File: config.mk
export PLATFORM = asap7
export DESIGN_NAME = pipe_hazard_sched_flat
export DESIGN_NICKNAME = d
export VERILOG_FILES = /design/src/rtl/pipe_hazard_sched_if.sv /design/src/rtl/pipe_hazard_sched.sv /design/src/flat_wrapper.sv
export SDC_FILE = /design/constraint.sdc
export NUM_CORES = 1
export LEC_CHECK = 0
export BUFFER_PORTS_ARGS = -buffer_cell BUFx2_ASAP7_75t_R
export CAP_MARGIN = 15
export CORE_UTILIZATION = 43
export CORNER = TC
export DETAILED_ROUTE_END_ITERATION = 8
export GPL_TIMING_DRIVEN = 0
export PLACE_DENSITY = 0.77
export SETUP_SLACK_MARGIN = 30.0
export SYNTH_ARGS = -nofsm -noshare
export SYNTH_HDL_FRONTEND = slang
export SYNTH_SLANG_ARGS = --single-unit
File: constraint.sdc
# times in ps, capacitances in fF
create_clock -name clk -period 205 [get_ports clk]
set_input_delay 10.25 -clock clk [delete_from_list [all_inputs] [get_ports clk]]
set_output_delay 10.25 -clock clk [all_outputs]
set_load 2 [all_outputs]
File: src/rtl/pipe_hazard_sched_if.sv
// pipe_hazard_sched_if: datapath-facing hazard/MDU bus; STALL_CNT_EN adds the stall counters
interface pipe_hazard_sched_if #(parameter int CNT_W = 4);
  logic [4:0] rs_D, rt_D, Dst_E, Dst_M;
  logic [1:0] tuse_rs_D, tuse_rt_D, Tnew_E, Tnew_M;
  logic md_use_D, RegWrite_E, RegWrite_M, md_start_E, md_is_div_E;
  logic en_PC, en_FD, flush_DE, md_busy, md_done, md_err;
  logic [CNT_W-1:0] md_cnt;
`ifdef STALL_CNT_EN
  logic [31:0] stall_cnt, md_stall_cnt;
`endif
  modport master(
`ifdef STALL_CNT_EN
    input stall_cnt, md_stall_cnt,
`endif
    output rs_D, rt_D, tuse_rs_D, tuse_rt_D, md_use_D, RegWrite_E, Dst_E, Tnew_E,
           RegWrite_M, Dst_M, Tnew_M, md_start_E, md_is_div_E,
    input en_PC, en_FD, flush_DE, md_busy, md_done, md_cnt, md_err);
  modport slave(
`ifdef STALL_CNT_EN
    output stall_cnt, md_stall_cnt,
`endif
    input rs_D, rt_D, tuse_rs_D, tuse_rt_D, md_use_D, RegWrite_E, Dst_E, Tnew_E,
          RegWrite_M, Dst_M, Tnew_M, md_start_E, md_is_div_E,
    output en_PC, en_FD, flush_DE, md_busy, md_done, md_cnt, md_err);
endinterface

File: src/rtl/pipe_hazard_sched.sv
// pipe_hazard_sched: Tuse/Tnew RAW stall detection plus mult/div busy sequencer.
// Optional STALL_CNT_EN adds stall_cnt/md_stall_cnt performance counters.
module pipe_hazard_sched #(
  parameter int MULT_LAT = 5,
  parameter int DIV_LAT  = 10,
  parameter int CNT_W    = 4
) (
  input logic clk,
  input logic reset,
  pipe_hazard_sched_if.slave bus
);
  typedef enum logic [1:0] {IDLE, BUSY, DONE} state_t;
  localparam logic [CNT_W-1:0] MULT_LD = CNT_W'(MULT_LAT - 1);
  localparam logic [CNT_W-1:0] DIV_LD  = CNT_W'(DIV_LAT - 1);
  state_t state;
  logic [CNT_W-1:0] cnt, ld;
  logic err, hz_rs, hz_rt, md_stall, stall;
  function automatic logic hz(input logic [4:0] r, input logic [1:0] t);
    return r != 5'd0 && t != 2'd3 &&
      ((bus.RegWrite_E && bus.Dst_E == r && bus.Tnew_E > t) ||
       (bus.RegWrite_M && bus.Dst_M == r && bus.Tnew_M > t));
  endfunction
  always_comb begin
    hz_rs = hz(bus.rs_D, bus.tuse_rs_D);
    hz_rt = hz(bus.rt_D, bus.tuse_rt_D);
    md_stall = bus.md_use_D && (state == BUSY || bus.md_start_E);
    stall = reset && (hz_rs || hz_rt || md_stall);
    ld = bus.md_is_div_E ? DIV_LD : MULT_LD;
  end
  assign bus.en_PC = ~stall;
  assign bus.en_FD = ~stall;
  assign bus.flush_DE = stall;
  assign bus.md_busy = state == BUSY;
  assign bus.md_done = state == DONE;
  assign bus.md_cnt = cnt;
  assign bus.md_err = err;
  always_ff @(posedge clk) begin
    if (!reset) begin
      state <= IDLE;
      cnt <= '0;
      err <= 1'b0;
    end else begin
      case (state)
        IDLE: if (bus.md_start_E) begin
          state <= BUSY;
          cnt <= ld;
        end
        BUSY: begin
          if (bus.md_start_E) err <= 1'b1;
          if (cnt == '0) state <= DONE;
          else cnt <= cnt - 1'b1;
        end
        DONE: begin
          state <= bus.md_start_E ? BUSY : IDLE;
          cnt <= bus.md_start_E ? ld : '0;
        end
        default: state <= IDLE;
      endcase
    end
  end
`ifdef STALL_CNT_EN
  always_ff @(posedge clk) begin
    if (!reset) begin
      bus.stall_cnt <= '0;
      bus.md_stall_cnt <= '0;
    end else begin
      bus.stall_cnt <= bus.stall_cnt + {31'd0, stall};
      bus.md_stall_cnt <= bus.md_stall_cnt + {31'd0, md_stall};
    end
  end
`endif
endmodule

File: src/flat_wrapper.sv
// flat-port wrapper written by rule: the top's interface ports become plain ports
module pipe_hazard_sched_flat 
#(
  parameter int MULT_LAT = 5,
  parameter int DIV_LAT  = 10,
  parameter int CNT_W    = 4
)
  (clk, reset, bus_rs_D, bus_rt_D, bus_tuse_rs_D, bus_tuse_rt_D, bus_md_use_D, bus_RegWrite_E, bus_Dst_E, bus_Tnew_E, bus_RegWrite_M, bus_Dst_M, bus_Tnew_M, bus_md_start_E, bus_md_is_div_E, bus_en_PC, bus_en_FD, bus_flush_DE, bus_md_busy, bus_md_done, bus_md_cnt, bus_md_err);
  pipe_hazard_sched_if #(.CNT_W(CNT_W)) bus_i ();
  input logic clk;
  input logic reset;
  input wire logic [$bits(bus_i.rs_D)-1:0] bus_rs_D;
  input wire logic [$bits(bus_i.rt_D)-1:0] bus_rt_D;
  input wire logic [$bits(bus_i.tuse_rs_D)-1:0] bus_tuse_rs_D;
  input wire logic [$bits(bus_i.tuse_rt_D)-1:0] bus_tuse_rt_D;
  input wire logic [$bits(bus_i.md_use_D)-1:0] bus_md_use_D;
  input wire logic [$bits(bus_i.RegWrite_E)-1:0] bus_RegWrite_E;
  input wire logic [$bits(bus_i.Dst_E)-1:0] bus_Dst_E;
  input wire logic [$bits(bus_i.Tnew_E)-1:0] bus_Tnew_E;
  input wire logic [$bits(bus_i.RegWrite_M)-1:0] bus_RegWrite_M;
  input wire logic [$bits(bus_i.Dst_M)-1:0] bus_Dst_M;
  input wire logic [$bits(bus_i.Tnew_M)-1:0] bus_Tnew_M;
  input wire logic [$bits(bus_i.md_start_E)-1:0] bus_md_start_E;
  input wire logic [$bits(bus_i.md_is_div_E)-1:0] bus_md_is_div_E;
  output wire logic [$bits(bus_i.en_PC)-1:0] bus_en_PC;
  output wire logic [$bits(bus_i.en_FD)-1:0] bus_en_FD;
  output wire logic [$bits(bus_i.flush_DE)-1:0] bus_flush_DE;
  output wire logic [$bits(bus_i.md_busy)-1:0] bus_md_busy;
  output wire logic [$bits(bus_i.md_done)-1:0] bus_md_done;
  output wire logic [$bits(bus_i.md_cnt)-1:0] bus_md_cnt;
  output wire logic [$bits(bus_i.md_err)-1:0] bus_md_err;
  assign bus_i.rs_D = bus_rs_D;
  assign bus_i.rt_D = bus_rt_D;
  assign bus_i.tuse_rs_D = bus_tuse_rs_D;
  assign bus_i.tuse_rt_D = bus_tuse_rt_D;
  assign bus_i.md_use_D = bus_md_use_D;
  assign bus_i.RegWrite_E = bus_RegWrite_E;
  assign bus_i.Dst_E = bus_Dst_E;
  assign bus_i.Tnew_E = bus_Tnew_E;
  assign bus_i.RegWrite_M = bus_RegWrite_M;
  assign bus_i.Dst_M = bus_Dst_M;
  assign bus_i.Tnew_M = bus_Tnew_M;
  assign bus_i.md_start_E = bus_md_start_E;
  assign bus_i.md_is_div_E = bus_md_is_div_E;
  assign bus_en_PC = bus_i.en_PC;
  assign bus_en_FD = bus_i.en_FD;
  assign bus_flush_DE = bus_i.flush_DE;
  assign bus_md_busy = bus_i.md_busy;
  assign bus_md_done = bus_i.md_done;
  assign bus_md_cnt = bus_i.md_cnt;
  assign bus_md_err = bus_i.md_err;
  pipe_hazard_sched #(.MULT_LAT(MULT_LAT), .DIV_LAT(DIV_LAT), .CNT_W(CNT_W)) u_core (.clk(clk), .reset(reset), .bus(bus_i));
endmodule
== Word-level counts from Yosys, hierarchy flattened ==
Index checks and enable logic that the tools add are counted.
W data, S select, Z words.
Storage, ports and cells
  register bits: 7
  input port bits: 35
  output and inout bits: 10
  logic and storage cells: 56
Operators by class
  add/subtract/negate cells: 1
  order comparisons: 4
  equality and inequality tests: 11
  muxes and demuxes: 9
  bitwise gates (word level): 1
  reductions and logical operators: 27
Operators with widths (number)
  $eq A5 B5 Y1: 4
  $mux W4: 4
  $logic_and A1 B1 Y1: 14
  $pmux W4 S3: 1
  $reduce_bool A5 Y1: 2
  $gt A2 B2 Y1: 4
  $ne A2 B2 Y1 const B: 4
  $pmux W2 S3: 1
  $logic_or A1 B1 Y1: 5
  $logic_not A4 Y1: 1
  $mux W2: 2
  $reduce_and A2 Y1: 2
  $sub A4 B1 Y4 const B: 1
  $reduce_and A3 Y1: 1
  $reduce_bool A3 Y1: 1
  $eq A2 B1 Y1 const B: 1
  $eq A2 B2 Y1 const B: 1
  $logic_not A2 Y1: 1
  $ne A2 B1 Y1 const B: 1
  $mux W1: 1
  $not A1 Y1: 1

== Depth between registers and ports, before layout ==
Gate-level depths: netlist of run 1.
  depth in word-level cells: 9
  mapped depth: 6
  depth with buffers taken out: 5

== Least setup slack after synthesis of run 1 ==
No wires, ideal clock.
  path kind: register to output
  start: register u_core.state[0]
  end: output port bus_en_PC
  arrival time: 215.6 ps
  data required time: 194.8 ps
  setup slack: -20.9 ps
  cell stages (with the launch flop): 6
  buffers on the path: 2
  cells stage by stage: DFFHQNx1 -> NOR2x2 -> BUFx3 -> OA211x2 -> AOI211x1 -> BUFx2
On the way
  word-level cells in the longest chain between the ends: 6
RTL lines
  start, declared: RTL line pipe_hazard_sched.sv:15  | state_t state;
  start signal, assigned: RTL line pipe_hazard_sched.sv:54  | state <= bus.md_start_E ? BUSY : IDLE;
  $eq A2 B1 Y1
  named net bus_md_busy: RTL line flat_wrapper.sv:28  | output wire logic [$bits(bus_i.md_busy)-1:0] bus_md_busy;
  $logic_or A1 B1 Y1: RTL line pipe_hazard_sched.sv:26  | md_stall = bus.md_use_D && (state == BUSY || bus.md_start_E);
  $logic_and A1 B1 Y1: RTL line pipe_hazard_sched.sv:26
  $logic_or A1 B1 Y1: RTL line pipe_hazard_sched.sv:27  | stall = reset && (hz_rs || hz_rt || md_stall);
  $logic_and A1 B1 Y1: RTL line pipe_hazard_sched.sv:27
  $not A1 Y1: RTL line pipe_hazard_sched.sv:30  | assign bus.en_PC = ~stall;
  end, declared: RTL line flat_wrapper.sv:25  | output wire logic [$bits(bus_i.en_PC)-1:0] bus_en_PC;
The timed path passes the listed nets, and every way through them passes these cells.

== Worst setup path in the final report of run 1 ==
  start: register u_core.state[1]
  end: output port bus_en_PC
On the way
  word-level cells in the longest chain between the ends: 6
RTL lines (RTL line)
  $eq A2 B1 Y1: pipe_hazard_sched.sv:26
  $logic_or A1 B1 Y1: pipe_hazard_sched.sv:26
  $logic_and A1 B1 Y1: pipe_hazard_sched.sv:26
  $logic_or A1 B1 Y1: pipe_hazard_sched.sv:27
  $logic_and A1 B1 Y1: pipe_hazard_sched.sv:27
  $not A1 Y1: pipe_hazard_sched.sv:30
No other way between the ends.

==> metrics, run 1 <==
status=finished, violations left; failing checks=negative setup slack; crit-path max FO=2; Critical Path Start=u_core.state[1]; Leak Pwr=between 15 and 20 nW; CTS clk-pin slew, worst paths=approximately 18 ps; max-cap violation count=0; crit path DAT=between 200 and 250 ps; Peak VDD IR=between 4000 and 5000 uV; Ys Warns=1; Req. time, crit path=about 200 ps; Nets=191; Layout Skew=3.10 ps; row count=19; register bit count reported by yosys=7; period utilization=1.19; initial core utilization=0.449; ys async rst share=0; Area Growth Syn to Fin=54.3%; Hold Path Depth=3; CP max stage delay=between 50 and 60 ps; Final Cell Area=18.6 um^2; crit-path cells=INVx2 > NOR2x2 > BUFx6f > OA211x2 > AOI211x1 > BUFx3 > BUFx6f; # fillers=approximately 130; Final Hold Vio Count=0; cells on worst reg2reg path=6; Final WS setup=-40.0 ps; crit path time final=roughly 240 ps; Avg Vias per Cell=a little under 6; Buf/Inv on CP=4; Syn Area/Cell=0.128 um^2; via count=~1100; CTS root buf=BUFx2; share of layout cells above drive strength 1=0.658; Final HPWL DP=approximately 250 um; worst skew pair latency=roughly 39 ps; largest net degree at the start of global routing=11; # DRC=0; crit end category=output port; cts hold-fix bufs=0; DRT iter0 DRCs=35; Netlist Area Pre-Place=~12 um^2; Critical Path Source Type=register; Slew Limit Fails=0; DR WL/cell=between 1.5 and 2 um; worst r2r dst=u_core.bus.md_cnt[3]; CP max-delay cell=DFFHQNx1; Most used DFF post-synth=DFFHQNx1; Post-Syn Nets=~130; reg2reg start=u_core.state[0]; Placed Area=16.5 um^2; slew at the pin closest to its max-slew limit=41.9 ps; Syn Inst Count=94; GR Util All Layers=0.0779; Yosys cell types=25; Top delay family on crit path=buffers and inverters; clock sinks=7; count of final setup violators=9; die height=between 7 and 8 um; Crit. path cell count=7; simple-gate share of the synthesized area=0.177; largest family of logic cells by synthesized area=XOR/XNOR gates; final wirelength=309 um; number of global-route vias before repair=1189; Setup TNS=-145 ps; total power=between 0.0002 and 0.00025 W; Compound-Gate Fraction of Synth Area=0.287; first-pass GRT wire length=around 510 um; f_max=about 4100 MHz; CTS tree=done; XOR/XNOR Fraction of Synth Area=0.300; Power per Cell Area=~11000 nW/um^2; CP Class=register to output port; most frequent cells in the layout=BUFx2, XNOR2x2, INVx1; adder-cell area share of the yosys netlist=0; Core Area=approximately 27 um^2; Die Wd=7.30 um; RSZ-0062 raised after global routing=yes; H-tree Lvls=1; Die Area=53.2 um^2; Critical Path Sink=bus_en_PC; CTS max path bufs=2; sequential share of the synthesized area=0.169; r2r setup slk=-14 ps; hold slack=11.3 ps; final antenna-violating net count=0; slew margin rel.=0.869; gpl congestion=about 0.49; number of port buffers=44; most common cell after layout, fill and taps aside=BUFx2; total CTS buffers=3; I/O pin total=between 40 and 50; most used cell, CP=BUFx6f; number of inserted diodes=0; GRT Residual Overflow=0; hold crit path type=input port to register; DR pass1 iterations=3
[kinds of logic (layout without fill, tap and decap cells)]
family | Yosys count | count (layout)
compound gates | 27 | 27
buf+inv | 16 | 77
xor+xnor | 22 | 22
simple gates | 22 | 22
flops | 7 | 7
[cells in the mapped netlist (2+ instances only)]
master    number  share of area
AND2x2         3          0.022
AND3x1         6          0.044
AND4x1         5          0.042
AO21x1         2          0.015
AO221x1        3          0.036
AO22x1         6          0.065
BUFx2          2          0.012
DFFHQNx1       7           0.17
INVx1         12          0.044
NAND2x1        3          0.022
OA211x2        8          0.077
OA21x2         3          0.025
OR5x1          2          0.019
XNOR2x1        6          0.087
XNOR2x2       16           0.21
[cell type report]
type | instances | area [um^2] | share of cell area
Multi-Input combinational cell | 71 | 9.26 | 0.498
Timing Repair Buffer | 57 | 4.99 | 0.268
Sequential cell | 7 | 2.06 | 0.111
Tap cell | 38 | 1.11 | 0.0596
Inverter | 13 | 0.598 | 0.0321
Buffer | 3 | 0.306 | 0.0165
Clock buffer | 4 | 0.292 | 0.0157
[metrics by stage]
stage,util,cells,setup slack (ps)
3_3_place_gp,0.613,176,-17.9
3_5_place_dp,0.613,176,-18.7
6_report,0.692,193,-40.0
4_1_cts,0.664,189,-40.6
5_1_grt,0.692,193,-47.9
2_1_floorplan,-,94,-8.21
[worst register-to-register path: stages (launching register included)]
cell	delay (ps)
DFFHQNx2	64
BUFx3	23
BUFx6f	17
AND3x1	26
NOR2x1	16
AO221x1	31
OA211x2	35
[flip-flops by register name (all words and copies together) (netlist names)]
signal             flops
u_core.bus.md_cnt      4
u_core.state           2
u_core.bus.md_err      1
[timing repair]
action                                  4_1_cts  5_1_grt
resized for setup                             9        8
setup buffers                                 9        4
endpoints found under the setup margin       10       12
cloned                                        0        0
pin swaps                                     9        8
[how the worst min path moves through the flow]
stage,from,slack [ps],endpoint
6_report,bus_md_start_E,11,u_core.state[0]
5_1_grt,bus_md_start_E,11,u_core.state[0]
4_1_cts,bus_md_start_E,11,u_core.state[0]
3_5_place_dp,bus_md_start_E,53,u_core.state[0]
3_3_place_gp,bus_md_start_E,53,u_core.state[0]
2_1_floorplan,bus_md_start_E,32,u_core.state[0]
[metal layers]
| metal | wire length, um | track usage |
|---|---|---|
| M2 | 96 | 0.134 |
| M5 | 22 | 0.0432 |
| M4 | 37 | 0.0463 |
| M7 | 0 | 0 |
| M6 | 0 | 0 |
| M3 | 152 | 0.160 |
[report_power, final]
part	internal (W)	switching [W]	total [W]
Combinational	0.0000691	0.0000450	0.000114
Clock	0.0000197	0.0000170	0.0000366
Sequential	0.0000481	0.00000420	0.0000523
Total	0.000137	0.0000661	0.000203
(Power assumes the default switching activity.)
==> run 2: changes to the inputs <==
==> constraint.sdc (replaced) <==
# times in ps, capacitances in fF
create_clock -name clk -period 205 [get_ports clk]
set_input_delay 30.75 -clock clk [delete_from_list [all_inputs] [get_ports clk]]
set_output_delay 30.75 -clock clk [all_outputs]
set_load 2 [all_outputs]
==> metrics, run 2 (same netlist as run 1, synthesis figures left out) <==
status=finished, violations left; failing checks=negative setup slack; DR WL/cell=1.58 um (-1.5%); CP Class=register to output port; register area=2.06 um^2 (unchanged); M4 WL=42 um (+14%); total power=0.000204 W (+0.69%); number of global-route vias before repair=1190 (+0.084%); row count=19 (unchanged); area occupied by multi-input gates=9.26 um^2 (unchanged); CTS max path bufs=2 (unchanged); M2 WL=93 um (-3.1%); worst skew pair latency=38 ps (about the same); crit-path max FO=2 (unchanged); crit path time final=267 ps (+21.7 ps); number of port buffers=44 (unchanged); Critical Path Start=u_core.state[1]; final antenna-violating net count=0 (unchanged); via count=1141 (+0.88%); initial core utilization=0.449 (unchanged); Avg Vias per Cell=5.88 (+0.36%); Largest register FFs=4 (unchanged); number of inserted diodes=0 (unchanged); period utilization=1.30 (+0.106); Critical Path Source Type=register; total CTS buffers=3 (unchanged); Leak Pwr=16.7 nW (+0.50%); slew at the pin closest to its max-slew limit=33.9 ps (-8.01 ps); DRT iter0 DRCs=10 (-71%); crit end category=output port; Area Growth Syn to Fin=54.8%; Final Hold Vio Count=0 (unchanged); GR Util All Layers=0.0765 (-0.00139); HP Start=bus_md_start_E; I/O pin total=45 (unchanged); CTS root buf=BUFx2; die height=7.30 um (unchanged); routed length on M3=147 um (-3.3%); most frequent cells in the layout=BUFx2, XNOR2x2, BUFx3; Peak VDD IR=5170 uV (+5.7%); Slew Limit Fails=0 (unchanged); max-cap violation count=0 (unchanged); final wirelength=306 um (-0.97%); CTS tree=done; Power per Cell Area=11000 nW/um^2 (+0.38%); Layout Cells excl Fill=194 (+0.52%); Layout Skew=2.37 ps (-0.729 ps); Core Area=26.9 um^2 (unchanged); gpl congestion=0.493 (unchanged); highest metal used=M5; reg2reg start=u_core.state[1]; Req. time, crit path=174 ps (-21 ps); GRT Residual Overflow=0 (unchanged); most common cell after layout, fill and taps aside=BUFx2; slew margin rel.=0.894 (+0.0250); CTS clk-pin slew, worst paths=17 ps (about the same); Die Area=53.2 um^2 (unchanged); # DRC=0 (unchanged); share of layout cells above drive strength 1=0.660 (+0.00219); # fillers=132 (+0.76%); DR pass1 iterations=4 (+1); Die Wd=7.30 um (unchanged); count of final setup violators=11 (+2); DP Cell Count=176 (unchanged); Final WS setup=-61.6 ps (-21.7 ps); Final HPWL DP=251 um (unchanged); Nets=192 (+0.52%); crit path DAT=236 ps (about the same); RSZ-0062 raised after global routing=yes; f_max=3750 MHz (-8.1%); Placed Area=16.5 um^2 (unchanged); clock sinks=7 (unchanged); hold crit path type=input port to register; first-pass GRT wire length=501 um (-0.99%); largest net degree at the start of global routing=11 (unchanged); Final Cell Area=18.7 um^2 (+0.31%); H-tree Lvls=1 (unchanged)
[run 2: per-layer routing]
metal,track usage,vias to the layer above
M7,0,-
M6,0,0
M5,0.0432,0
M4,0.0471,21
M3,0.153,87
M2,0.135,576
M1,-,457
[run 2: critical path, stage by stage (launching register included)]
cell and delay, ps:
DFFHQNx1 58, INVx2 16, NOR2x2 15, BUFx6f 19
OA211x2 33, AOI211x1 19, BUFx3 22, BUFx6f 15
[run 2: worst paths after layout]
path	depth (start not counted)	end	slack, ps
setup / recovery	7	bus_en_PC	-62
hold / removal	3	u_core.state[0]	33
setup reg to reg	7	u_core.bus.md_cnt[3]	-20
hold reg to reg	2	u_core.bus.md_cnt[1]	78
[run 2: final cells by class]
cell class | count | area share
multi-input cells | 71 | 0.496
repair buffers | 58 | 0.270
flip-flops and latches | 7 | 0.110
well taps | 38 | 0.0594
inverters | 13 | 0.0320
plain buffers | 3 | 0.0164
clock buffers | 4 | 0.0156
[run 2: timing repair]
action                                  in CTS  in global routing
resized for setup                           12                  8
setup buffers                                8                  6
endpoints found under the setup margin      11                 15
hold buffers                                 0                  0
pin swaps                                    6                  9
[run 2: power by group]
group          switching [W]  internal (W)
sequential        0.00000373     0.0000482
combinational      0.0000460     0.0000705
clock              0.0000164     0.0000197
[run 2: through the flow]
stage,setup slack [ps],util,setup TNS (ps),hold slack (ps)
finish,-61.6,0.695,-258,32.7
global route,-68.8,0.695,-313,30.9
CTS,-61.1,0.662,-216,31.5
detailed placement,-45.1,0.613,-111,68.4
global placement,-44.4,0.613,-107,67.6
floorplan,-28.7,-,-33.2,52.5
==> run 3: changes to the inputs <==
- CELL_PAD_IN_SITES_DETAIL_PLACEMENT: default -> 1
- CELL_PAD_IN_SITES_GLOBAL_PLACEMENT: default -> 1
- CORE_UTILIZATION: 43 -> 32
- PLACE_DENSITY: 0.77 -> default
- PLACE_DENSITY_LB_ADDON: default -> 0.1
==> metrics, run 3 (same netlist as run 1, synthesis figures left out) <==
initial core utilization=0.333 (-0.116); crit-path max FO=2 (unchanged); most common cell after layout, fill and taps aside=BUFx2; Seq pwr share=0.258 (+0.004); status=finished, violations left; H-tree Lvls=1 (unchanged); CP max stage delay=58 ps (about the same); HP Start=bus_md_start_E; CP Class=register to output port; largest net degree at the start of global routing=11 (unchanged); DR WL/cell=1.69 um (+6.8%); cts hold-fix bufs=0 (unchanged); crit-path cells=INVx2 > NOR2x2 > BUFx6f > OA211x2 > AOI211x1 > BUFx3 > BUFx6f; worst r2r dst=u_core.bus.md_cnt[2]; hold crit path type=input port to register; via count=1117 (-2.1%); Leak Pwr=16.4 nW (-1.4%); Placed Area=16.6 um^2 (+1.1%); Nets=189 (-1.6%); Req. time, crit path=174 ps (about the same); I/O pin total=45 (unchanged); die height=8.14 um (+12%); failing checks=negative setup slack; total CTS buffers=3 (unchanged); period utilization=1.30 (+0.00293); count of final setup violators=9 (-2); CP max-delay cell=DFFHQNx1; GRT Residual Overflow=0 (unchanged); Area Growth Syn to Fin=55.5%; Buf/Inv on CP=4 (unchanged); crit path DAT=236 ps (about the same); number of port buffers=44 (unchanged); first-pass GRT wire length=527 um (+5.2%); reg2reg start=u_core.state[1]; Final Hold Vio Count=0 (unchanged); Pint=0.000139 W (+0.41%); CTS max path bufs=2 (unchanged); most used cell, CP=BUFx6f; CTS clk-pin slew, worst paths=17 ps (about the same); total power=0.000206 W (+0.99%); number of global-route vias before repair=1184 (-0.50%); slew at the pin closest to its max-slew limit=52.7 ps (+18.8 ps); cells on worst reg2reg path=8 (+1); crit path time final=267 ps (+0.602 ps); CTS tree=done; CTS root buf=BUFx2; Core Area=36.2 um^2 (+35%); RSZ-0062 raised after global routing=yes; max-cap violation count=0 (unchanged); clock share of power=0.175 (about the same); Power per Cell Area=11000 nW/um^2 (+0.52%); Logic pwr share=0.567 (-0.003); Final WS setup=-62.2 ps (-0.602 ps); sw frac=0.327 (+0.00388); # DRC=0 (unchanged); Top delay family on crit path=buffers and inverters; final antenna-violating net count=0 (unchanged); worst skew pair latency=38 ps (about the same); Final Cell Area=18.7 um^2 (+0.47%); crit end category=output port; gpl congestion=0.476 (-3.4%); Layout Skew=2.08 ps (-0.295 ps); most frequent cells in the layout=BUFx2, XNOR2x2, BUFx3; final wirelength=332 um (+8.5%); Net Switching=0.0000676 W (+2.2%); Die Area=66.2 um^2 (+24%); r2r setup slk=-27 ps (-7 ps); DR pass1 iterations=3 (-1); Hold Path Depth=3 (unchanged); GR Util All Layers=0.0630 (-0.0135); row count=22 (+3); Largest register FFs=4 (unchanged); DRT iter0 DRCs=46 (+36); slew margin rel.=0.835 (-0.0587); clock sinks=7 (unchanged); Avg Vias per Cell=5.67 (-3.6%); share of layout cells above drive strength 1=0.673 (+0.0129); Peak VDD IR=3560 uV (-31%); Die Wd=8.14 um (+12%); Hold Path End=u_core.bus.md_err; f_max=3740 MHz (-0.23%); Final HPWL DP=271 um (+8.1%); number of inserted diodes=0 (unchanged); Critical Path Source Type=register; Slew Limit Fails=0 (unchanged)
==> run 3: how the worst max path moves through the flow <==
stage	startpoint	endpoint	slack, ps	cells after the start
2_1_floorplan	u_core.state[1]	bus_en_PC	-29	6
3_3_place_gp	bus_rt_D[1]	bus_en_PC	-45	7
3_5_place_dp	bus_rt_D[3]	bus_en_PC	-46	8
4_1_cts	u_core.state[1]	bus_en_PC	-63	7
5_1_grt	u_core.state[1]	bus_en_PC	-73	7
6_report	u_core.state[1]	bus_en_PC	-62	7
==> run 3: final cells by class <==
| class | instances | area, um^2 |
|---|---|---|
| Clock buffer | 4 | 0.292 |
| Buffer | 3 | 0.306 |
| Timing Repair Buffer | 55 | 4.77 |
| Sequential cell | 7 | 2.06 |
| Fill cell | 283 | 17.5 |
| Multi-Input combinational cell | 71 | 9.43 |
| Inverter | 13 | 0.612 |
| Tap cell | 44 | 1.28 |
==> run 3: per-layer routing <==
layer  routed length, um  vias to the layer above  global-route usage
M1                     -                      452                   -
M5                    22                        0              0.0299
M6                     0                        0                   0
M4                    28                       28              0.0291
M3                   149                       63               0.122
M2                   132                      574               0.128
M7                     0                        -                   0
==> run 3: worst min-delay path: stages <==
cell    delay [ps]
BUFx2           18
AO21x1          20
AND2x2          18
==> run 3: power by group through the flow <==
stage	registers, W	clock network [W]	logic, W
3_3_place_gp	0.0000548	0	0.0000928
2_1_floorplan	0.0000542	0	0.0000647
6_report	0.0000532	0.0000362	0.000117
3_5_place_dp	0.0000548	0	0.0000934
4_1_cts	0.0000531	0.0000366	0.000106
5_1_grt	0.0000536	0.0000389	0.000122
==> run 3: stage by stage <==
stage | cells | hold slack [ps] | util | worst slack (ps) | TNS (ps)
final | 197 | 35.1 | 0.517 | -62.2 | -287
after global routing | 197 | 34.7 | 0.517 | -72.5 | -358
after CTS | 192 | 32.2 | 0.491 | -63.3 | -193
after detailed placement | 182 | 69.8 | 0.459 | -45.7 | -115
after global placement | 182 | 69.5 | 0.459 | -45.3 | -119
after floorplan | 94 | 52.5 | - | -28.7 | -33.2
==> run 3: what timing repair did <==
item                       CTS  global route
gates resized for setup     11            10
setup endpoints to repair   12            15
setup buffers                6             5
pin swaps                    5             3
